## config.mk

```make
export PLATFORM = ihp-sg13g2
export DESIGN_NAME = lsu
export DESIGN_NICKNAME = d
export VERILOG_FILES = /design/src/rtl/lsu_pkg.sv /design/src/rtl/lsu_lane_mux.sv /design/src/rtl/lsu.sv
export SDC_FILE = /design/constraint.sdc
export NUM_CORES = 1
export LEC_CHECK = 0
export BUFFER_PORTS_ARGS = -buffer_cell sg13g2_buf_2
export CAP_MARGIN = 20
export CORE_MARGIN = 35
export CORE_UTILIZATION = 52
export CTS_BUF_LIST = sg13g2_buf_16
export DETAILED_ROUTE_END_ITERATION = 8
export PLACE_DENSITY_LB_ADDON = 0.15
export SYNTH_ARGS = -nofsm -noshare
export SYNTH_HDL_FRONTEND = slang
export SYNTH_HIERARCHICAL = 1
export SYNTH_SLANG_ARGS = --single-unit
```

## constraint.sdc

```tcl
create_clock -name clk -period 1.5 [get_ports clk]
set_input_delay 0.075 -clock clk [delete_from_list [all_inputs] [get_ports clk]]
set_output_delay 0.075 -clock clk [all_outputs]
set_load 0.005 [all_outputs]
```

## src/rtl/lsu_pkg.sv

```systemverilog
// -----------------------------------------------------------------------------
// lsu_pkg
// Shared definitions for the load/store unit: access-size encodings and the
// control FSM state type. Imported by lsu and lsu_lane_mux.
// -----------------------------------------------------------------------------
package lsu_pkg;

  localparam logic [1:0] SZ_BYTE = 2'b00;
  localparam logic [1:0] SZ_HALF = 2'b01;
  localparam logic [1:0] SZ_WORD = 2'b10;

  typedef enum logic [2:0] {
    ST_IDLE,
    ST_RD,
    ST_CAP,
    ST_WR,
    ST_RSP
  } state_t;

endpackage

```

## src/rtl/lsu_lane_mux.sv

```systemverilog
// -----------------------------------------------------------------------------
// lsu_lane_mux
// Purely combinational lane logic for the load/store unit.
//   lane    : byte address bits [1:0] of the access (little-endian lanes)
//   size    : access size (SZ_BYTE / SZ_HALF / SZ_WORD)
//   sgn     : 1 = sign-extend loads, 0 = zero-extend
//   rd_word : word read back from data memory
//   ld_data : selected lane, extended to 32 bits
//   wdata   : right-aligned store data          (LSU_SUBWORD_EN only)
//   merged  : rd_word with the store lane(s) replaced (LSU_SUBWORD_EN only)
// Build option: `define LSU_SUBWORD_EN adds the store merge path.
// -----------------------------------------------------------------------------
module lsu_lane_mux
  import lsu_pkg::*;
(
  input  logic [1:0]  lane,
  input  logic [1:0]  size,
  input  logic        sgn,
  input  logic [31:0] rd_word,
`ifdef LSU_SUBWORD_EN
  input  logic [31:0] wdata,
  output logic [31:0] merged,
`endif
  output logic [31:0] ld_data
);

  logic [7:0]  byte_sel;
  logic [15:0] half_sel;

  always_comb begin
    case (lane)
      2'd0:    byte_sel = rd_word[7:0];
      2'd1:    byte_sel = rd_word[15:8];
      2'd2:    byte_sel = rd_word[23:16];
      default: byte_sel = rd_word[31:24];
    endcase
    half_sel = lane[1] ? rd_word[31:16] : rd_word[15:0];

    case (size)
      SZ_BYTE: ld_data = {{24{sgn & byte_sel[7]}}, byte_sel};
      SZ_HALF: ld_data = {{16{sgn & half_sel[15]}}, half_sel};
      default: ld_data = rd_word;
    endcase
  end

`ifdef LSU_SUBWORD_EN
  always_comb begin
    merged = rd_word;
    case (size)
      SZ_BYTE: begin
        case (lane)
          2'd0:    merged[7:0]   = wdata[7:0];
          2'd1:    merged[15:8]  = wdata[7:0];
          2'd2:    merged[23:16] = wdata[7:0];
          default: merged[31:24] = wdata[7:0];
        endcase
      end
      SZ_HALF: begin
        if (lane[1]) merged[31:16] = wdata[15:0];
        else         merged[15:0]  = wdata[15:0];
      end
      default: merged = wdata;
    endcase
  end
`endif

endmodule

```

## src/rtl/lsu.sv

```systemverilog
// -----------------------------------------------------------------------------
// lsu
// Load/store unit between the EX/MEM stage and a word-addressed data memory
// whose read data is registered inside the memory. One request is accepted per
// valid/ready handshake; sub-word stores use read-modify-write.
//
// Parameters: DM_WORDS - number of implemented DM words (higher index = error)
// Ports:
//   clk, rst_n          clock, synchronous active-low reset
//   req_valid/req_ready request handshake (ready only while idle)
//   req_we, req_size, req_signed, req_addr, req_wdata   request fields
//   rsp_valid           one-cycle completion pulse
//   rsp_rdata, rsp_err  load data / error flag, zero outside rsp_valid
//   dm_addr, dm_dmwr, dm_din, dm_dout   data-memory port
// Build option: `define LSU_SUBWORD_EN enables byte/halfword accesses;
// without it only word accesses are legal and the merge path is removed.
// -----------------------------------------------------------------------------
module lsu
  import lsu_pkg::*;
#(
  parameter int DM_WORDS = 32
) (
  input  logic        clk,
  input  logic        rst_n,
  input  logic        req_valid,
  output logic        req_ready,
  input  logic        req_we,
  input  logic [1:0]  req_size,
  input  logic        req_signed,
  input  logic [11:0] req_addr,
  input  logic [31:0] req_wdata,
  output logic        rsp_valid,
  output logic [31:0] rsp_rdata,
  output logic        rsp_err,
  output logic [9:0]  dm_addr,
  output logic        dm_dmwr,
  output logic [31:0] dm_din,
  input  logic [31:0] dm_dout
);

  localparam logic [10:0] DM_LIMIT = 11'(DM_WORDS);

  state_t      state;
  logic        accept;
  logic        req_err;
  logic [1:0]  lane_q;
  logic [1:0]  size_q;
  logic        sgn_q;
  logic [31:0] ld_data;
`ifdef LSU_SUBWORD_EN
  logic        we_q;
  logic [31:0] wdata_q;
  logic [31:0] merged;
`endif

  assign accept = req_valid && req_ready;

  always_comb begin
    case (req_size)
      SZ_BYTE: req_err = 1'b0;
      SZ_HALF: req_err = req_addr[0];
      SZ_WORD: req_err = |req_addr[1:0];
      default: req_err = 1'b1;
    endcase
`ifndef LSU_SUBWORD_EN
    if (req_size != SZ_WORD) req_err = 1'b1;
`endif
    if ({1'b0, req_addr[11:2]} >= DM_LIMIT) req_err = 1'b1;
  end

  // Request fields are only consumed after an accept, so they need no reset.
  always_ff @(posedge clk) begin
    if (accept) begin
      lane_q  <= req_addr[1:0];
      size_q  <= req_size;
      sgn_q   <= req_signed;
`ifdef LSU_SUBWORD_EN
      we_q    <= req_we;
      wdata_q <= req_wdata;
`endif
    end
  end

  lsu_lane_mux u_lane_mux (
    .lane    (lane_q),
    .size    (size_q),
    .sgn     (sgn_q),
    .rd_word (dm_dout),
`ifdef LSU_SUBWORD_EN
    .wdata   (wdata_q),
    .merged  (merged),
`endif
    .ld_data (ld_data)
  );

  // Control FSM; every output is registered and set on the transition into
  // the state that owns it. dm_din doubles as the merge register.
  always_ff @(posedge clk) begin
    if (!rst_n) begin
      state     <= ST_IDLE;
      req_ready <= 1'b0;
      rsp_valid <= 1'b0;
      rsp_err   <= 1'b0;
      rsp_rdata <= '0;
      dm_dmwr   <= 1'b0;
      dm_addr   <= '0;
      dm_din    <= '0;
    end else begin
      case (state)
        ST_IDLE: begin
          if (accept) begin
            req_ready <= 1'b0;
            if (req_err) begin
              state     <= ST_RSP;
              rsp_valid <= 1'b1;
              rsp_err   <= 1'b1;
            end else begin
              dm_addr <= req_addr[11:2];
              if (req_we && req_size == SZ_WORD) begin
                state   <= ST_WR;
                dm_dmwr <= 1'b1;
                dm_din  <= req_wdata;
              end else begin
                state <= ST_RD;
              end
            end
          end else begin
            req_ready <= 1'b1;
          end
        end
        ST_RD: state <= ST_CAP;
        ST_CAP: begin
`ifdef LSU_SUBWORD_EN
          if (we_q) begin
            state   <= ST_WR;
            dm_dmwr <= 1'b1;
            dm_din  <= merged;
          end else
`endif
          begin
            state     <= ST_RSP;
            rsp_valid <= 1'b1;
            rsp_rdata <= ld_data;
          end
        end
        ST_WR: begin
          state     <= ST_RSP;
          dm_dmwr   <= 1'b0;
          dm_din    <= '0;
          rsp_valid <= 1'b1;
        end
        ST_RSP: begin
          state     <= ST_IDLE;
          rsp_valid <= 1'b0;
          rsp_err   <= 1'b0;
          rsp_rdata <= '0;
          req_ready <= 1'b1;
        end
        default: state <= ST_IDLE;
      endcase
    end
  end

endmodule

```

== Word-level counts from Yosys, hierarchy flattened ==
Index checks and enable logic that the tools add are counted.

* Multiply operators: 0
* Mux-type cells: 25
* Order comparisons: 1
* Divide/modulo/power cells: 0
* Shift operators: 0
* Bitwise operators: 3
* Reduce and logical (&&, ||, !) cells: 16
* Equal/unequal tests: 14
* Add/sub/neg operators: 0

{| class="wikitable"
|+ Operators with widths
! cell !! count
|-
| one-hot mux 32 bit (2 select lines) || 3
|-
| two-way mux 32 bit || 3
|-
| one-hot mux 8 bit (3 select lines) || 1
|-
| two-way mux 16 bit || 1
|-
| >= comparator 10 x 6 -> 1 bit (second input constant) || 1
|-
| inequality test 2 bit (second input constant) || 5
|-
| one-hot mux 3 bit (3 select lines) || 1
|-
| AND reduction 3 bit || 3
|-
| two-way mux 1 bit || 8
|-
| == test 2 x 1 -> 1 bit (second input constant) || 3
|-
| == test 3 x 2 -> 1 bit (second input constant) || 2
|-
| zero test 2 bit || 3
|-
| two-way mux 3 bit || 2
|-
| one-hot mux 1 bit (2 select lines) || 3
|-
| one-hot mux 1 bit (3 select lines) || 2
|-
| nonzero test 2 bit || 3
|-
| == test 2 bit (second input constant) || 2
|-
| AND reduction 4 bit || 1
|-
| OR reduction 2 bit || 2
|-
| == test 3 x 1 -> 1 bit (second input constant) || 1
|-
| == test 3 bit (second input constant) || 1
|-
| zero test 3 bit || 1
|-
| nonzero test 3 bit || 1
|-
| bitwise AND 1 bit || 2
|-
| 3 further kinds || 4
|}

* Input port bits: 83
* Memories kept: 0
* Bits in latches: 0
* Register bits: 86
* Bits in read-only memories: 0
* RAM bits: 0

== Logic depth before layout (Yosys ltp) ==
* Word-level depth: 7
* Gate-level depth with buffers: 9
* Depth with buffers taken out: 6

== Cells and area by module ==
The synthesis kept the hierarchy.

{| class="wikitable"
|+ By module, submodules not included
! module !! area each (um2) !! cells an instance !! times used !! sequential area each (um2)
|-
| lsu || 7,029.6 || 338 || 1 || 4,213.0
|-
| lsu_lane_mux || 1,285.8 || 126 || 1 || 0.0
|}

== Worst setup path before layout ==
OpenSTA, ideal clock, no wires.

* Kind: register to register
* Start: reg req_ready
* End: reg dm_din[0]
* Arrival: 1.038 ns
* Slack: 0.341 ns
* Buffers on the path: 2
* Period minus slack after synthesis: 1.159 ns
* Stages on the path, launching flop included: 7
* Data required time: 1.378 ns
* Cells stage by stage: dfrbpq_1 -> nand2_2 -> nor4_2 -> and4_1 -> buf_8 -> buf_16 -> mux2_1

* Word-level cells in the longest chain between the ends: 3

{| class="wikitable"
|+ Ends and longest elaborated chain
! item !! RTL line !! source
|-
| start, declared || lsu.sv:26 || <nowiki>output logic req_ready,</nowiki>
|-
| start signal, assigned || lsu.sv:101 || <nowiki>req_ready <= 1'b0;</nowiki>
|-
| start signal, assigned || lsu.sv:112 || <nowiki>req_ready <= 1'b0;</nowiki>
|-
| start signal, assigned || lsu.sv:128 || <nowiki>req_ready <= 1'b1;</nowiki>
|-
| logical AND 1 bit || lsu.sv:56 || <nowiki>assign accept = req_valid && req_ready;</nowiki>
|-
| inequality test 2 bit (no source line) || - ||
|-
| AND reduction 4 bit (no source line) || - ||
|-
| end signal, assigned || lsu.sv:122 || <nowiki>dm_din <= req_wdata;</nowiki>
|-
| end, declared || lsu.sv:37 || <nowiki>output logic [31:0] dm_din,</nowiki>
|}

Every way passes these cells.
A chain may end at the register's enable or synchronous reset.

== Final worst setup path ==
* Start: reg state[2]
* End: reg dm_din[16]

* Word-level cells in the longest chain between the ends: 3
* Elaborated cells between the ends (all ways): 8
* Those cells by class: eq/ne (4); mux (1); reduce/logical (3)

{| class="wikitable"
|+ Ends and longest elaborated chain
! item !! RTL line !! source
|-
| start, declared || lsu.sv:43 || <nowiki>state_t state;</nowiki>
|-
| start signal, assigned || lsu.sv:100 || <nowiki>state <= ST_IDLE;</nowiki>
|-
| start signal, assigned || lsu.sv:114 || <nowiki>state <= ST_RSP;</nowiki>
|-
| start signal, assigned || lsu.sv:120 || <nowiki>state <= ST_WR;</nowiki>
|-
| == test 3 x 2 -> 1 bit or zero test 3 bit (tied branches) || lsu.sv:109 || <nowiki>case (state)</nowiki>
|-
| nonzero test 2 bit (no source line) or inequality test 2 bit (tied branches) || - ||
|-
| AND reduction 4 bit (no source line) || - ||
|}

Several ways; a longest one is shown, not always the timed one.

==> results.json <==
{
  "cts-root-buf": "buf_16",
  "total_power_w": 0.00613,
  "ys_seq_elements": 86,
  "drc": 0,
  "multi_input_area_um2": 3460,
  "drive_above_1_share_pct": 27.3,
  "ant_nets": 0,
  "period_needed_ns": 1.33,
  "cts_sinks": 86,
  "cts_tree": "built",
  "initial_utilization_pct": 54.5,
  "hold_viol": 0,
  "violations": "max-fanout violations",
  "max_stage_delay_ns": 0.39,
  "layout_commonest_cell": "buf_2",
  "syn_to_final_growth_pct": 34.2,
  "place_congestion": 0.570,
  "slew_violations": 0,
  "clk_pin_slew_ns": 0.03,
  "p_leak_nw": 336,
  "die_w_um": 196,
  "synth.cell_area_um2": 8320,
  "postCtsHoldBufs": 0,
  "synth_cell_type_count": 35,
  "r2r_setup_slack_ns": 0.17,
  "fin_nets": 830,
  "grt_max_degree": 17,
  "overflow": 0,
  "maxClockFrequency_mhz": 749,
  "routed_wl_um": 21700,
  "htree_levels": 4,
  "maxCapViolCount": 0,
  "drtPass1Iterations": 4,
  "grt_pass1_vias": 4174,
  "core_area_um2": 15300,
  "ioPinCount": 161,
  "drt_iter0_drc": 202,
  "regArea_um2": 4210,
  "finalSetupTns_ns": 0,
  "drv_fanout": 1,
  "crit_arrival_ns": 1.42,
  "seq_area_frac_synth_pct": 50.7,
  "hold_class": "in -> reg",
  "cp.required_ns": 1.59,
  "cp_cell_sequence": "nor4_2 > and4_1 > buf_2 > mux2_1",
  "dp_hpwl_um": 18200,
  "path_buf_inv": 1,
  "status": "finished with violations",
  "wire_per_inst_um": 28.7,
  "wl_metal2_um": 11200,
  "rsz0062_at_grt": "no",
  "dieHeight_um": 196,
  "portBuffers": 160,
  "final_cell_mix": "166 x buf_2, 86 x dfrbpq_1, 86 x tiehi",
  "fill_cells": 704,
  "metal3_length_um": 9750,
  "ctsResizeCount": 0,
  "setup-violations-final": 0,
  "powerDensity_nw_per_um2": 549,
  "clock_latency_ns": 0.21,
  "grt_usage_pct": 7.25,
  "vias_per_cell": 5.36,
  "wl_metal4_um": 699,
  "num_antenna_cells": 0,
  "vias": 4050,
  "peakVddDrop_mv": 10.2,
  "cts_buffers": 17,
  "dieArea_um2": 38600,
  "cts_setup_buffers": 0,
  "maxSlewHeadroom_pct": 85.8,
  "fin_skew_ns": 0.00590,
  "ys_warn_count": 4,
  "synth_cells": 464,
  "synth.avg_cell_area_um2": 17.9,
  "cp_max_fo": 8,
  "crit_family": "simple AND/OR/NAND/NOR gates",
  "cts_buffer_depth": 2,
  "tapCellCount": 0,
  "grt_pass1_wl_um": 31100,
  "period_share_pct": 89.0,
  "num_rows": 32,
  "critical_path_class": "reg -> reg",
  "critPathCaptureType": "flip-flop",
  "worst_pin_slew_ns": 0.357,
  "antenna_found_initial": 0,
  "crit_path_top_delay_cell": "and4_1",
  "cp-start-kind": "flip-flop"
}
-- cells in the mapped netlist --
cell type	count	area share, %
a21o_1	14	2.1
buf_2	5	0.55
buf_8	1	0.28
dfrbpq_1	86	51
nand3_1	6	0.65
a21oi_2	10	1.7
and3_1	5	0.76
nor3_1	3	0.33
buf_4	4	0.70
mux2_2	5	1.2
tiehi	1	0.087
and3_2	1	0.15
nor2b_1	12	1.3
nand4_1	2	0.26
o21ai_1	11	1.2
nor2_1	42	3.7
nand2_2	1	0.13
nor4_1	1	0.13
and2_1	78	8.5
nor3_2	1	0.20
inv_1	22	1.4
nand3b_1	1	0.15
a221oi_1	1	0.17
nor4_2	1	0.26
nand2b_1	1	0.11
xor2_1	1	0.17
and4_1	2	0.35
buf_16	5	2.7
nand2_1	19	1.7
a22oi_1	49	6.4
mux2_1	40	8.7
buf_1	22	1.9
a21oi_1	9	0.98
or2_1	1	0.11
nor2b_2	1	0.15
-- per-layer routing --
metal   global-route usage (%)  share of wire (%)  vias up
Metal5                       0              0.023        -
Metal4                       0                3.2        4
Metal3                    11.8                 45      102
Metal2                    17.8                 52     1808
Metal1                       -                  -     2136
-- cells by family (layout without fill, tap and decap cells) --
kind of cell	Yosys count	count (layout)	share of synthesized area, %
other	1	86	0.0873
buffers and inverters	59	265	7.62
flip-flops	86	86	50.7
multiplexers	45	45	9.93
XOR/XNOR	1	1	0.175
AO/OA/AOI/OAI	94	94	12.6
AND/OR/NAND/NOR	178	178	18.9
-- worst reg2reg max path, stage delays in order, from the launching register on --
cell,delay (ns)
dfrbpq_1,0.24
nor4_2,0.19
and4_1,0.39
buf_2,0.20
mux2_1,0.19
-- power breakdown --
| part | internal (W) | switching [W] |
|---|---|---|
| Combinational | 0.000243 | 0.000321 |
| Sequential | 0.00314 | 0.0000286 |
| Clock | 0.00165 | 0.000735 |
-- area by class of cell --
cell class                      count  area share, %
Clock buffer                       17           6.91
Clock inverter                     10          0.488
Inverter                           22           1.07
Multi-Input combinational cell    318           31.0
Sequential cell                    86           37.7
Tie cell                           86           5.59
Timing Repair Buffer              216           17.2
-- state kept, by name, indices dropped and copies added (netlist names) --
signal / flops
dm_addr: 10
rsp_rdata: 32
sgn_q: 1
dm_din: 32
rsp_valid: 1
req_ready: 1
rsp_err: 1
size_q: 2
state: 3
dm_dmwr: 1
lane_q: 2
-- final timing paths --
path              start          to  cells past startpoint
max            state[2]  dm_din[16]                      4
min               rst_n     dm_dmwr                      3
min reg2reg  dm_addr[5]  dm_addr[5]                      1
max reg2reg    state[2]  dm_din[16]                      4
-- through the flow --
| step | instances | hold WS, ns | setup slack, ns | cell area, um^2 | util [%] |
|---|---|---|---|---|---|
| finish | 755 | 0.0419 | 0.165 | 11200 | 73.1 |
| floorplan | 549 | 0.187 | 0.341 | 8930 | - |
| detailed placement | 728 | 0.261 | 0.152 | 10300 | 67.7 |
| global route | 755 | 0.0317 | 0.0718 | 11200 | 73.1 |
| global placement | 728 | 0.249 | 0.216 | 10300 | 67.7 |
| CTS | 755 | 0.0310 | 0.143 | 11200 | 73.1 |
Power figures use the tool's default switching activity.
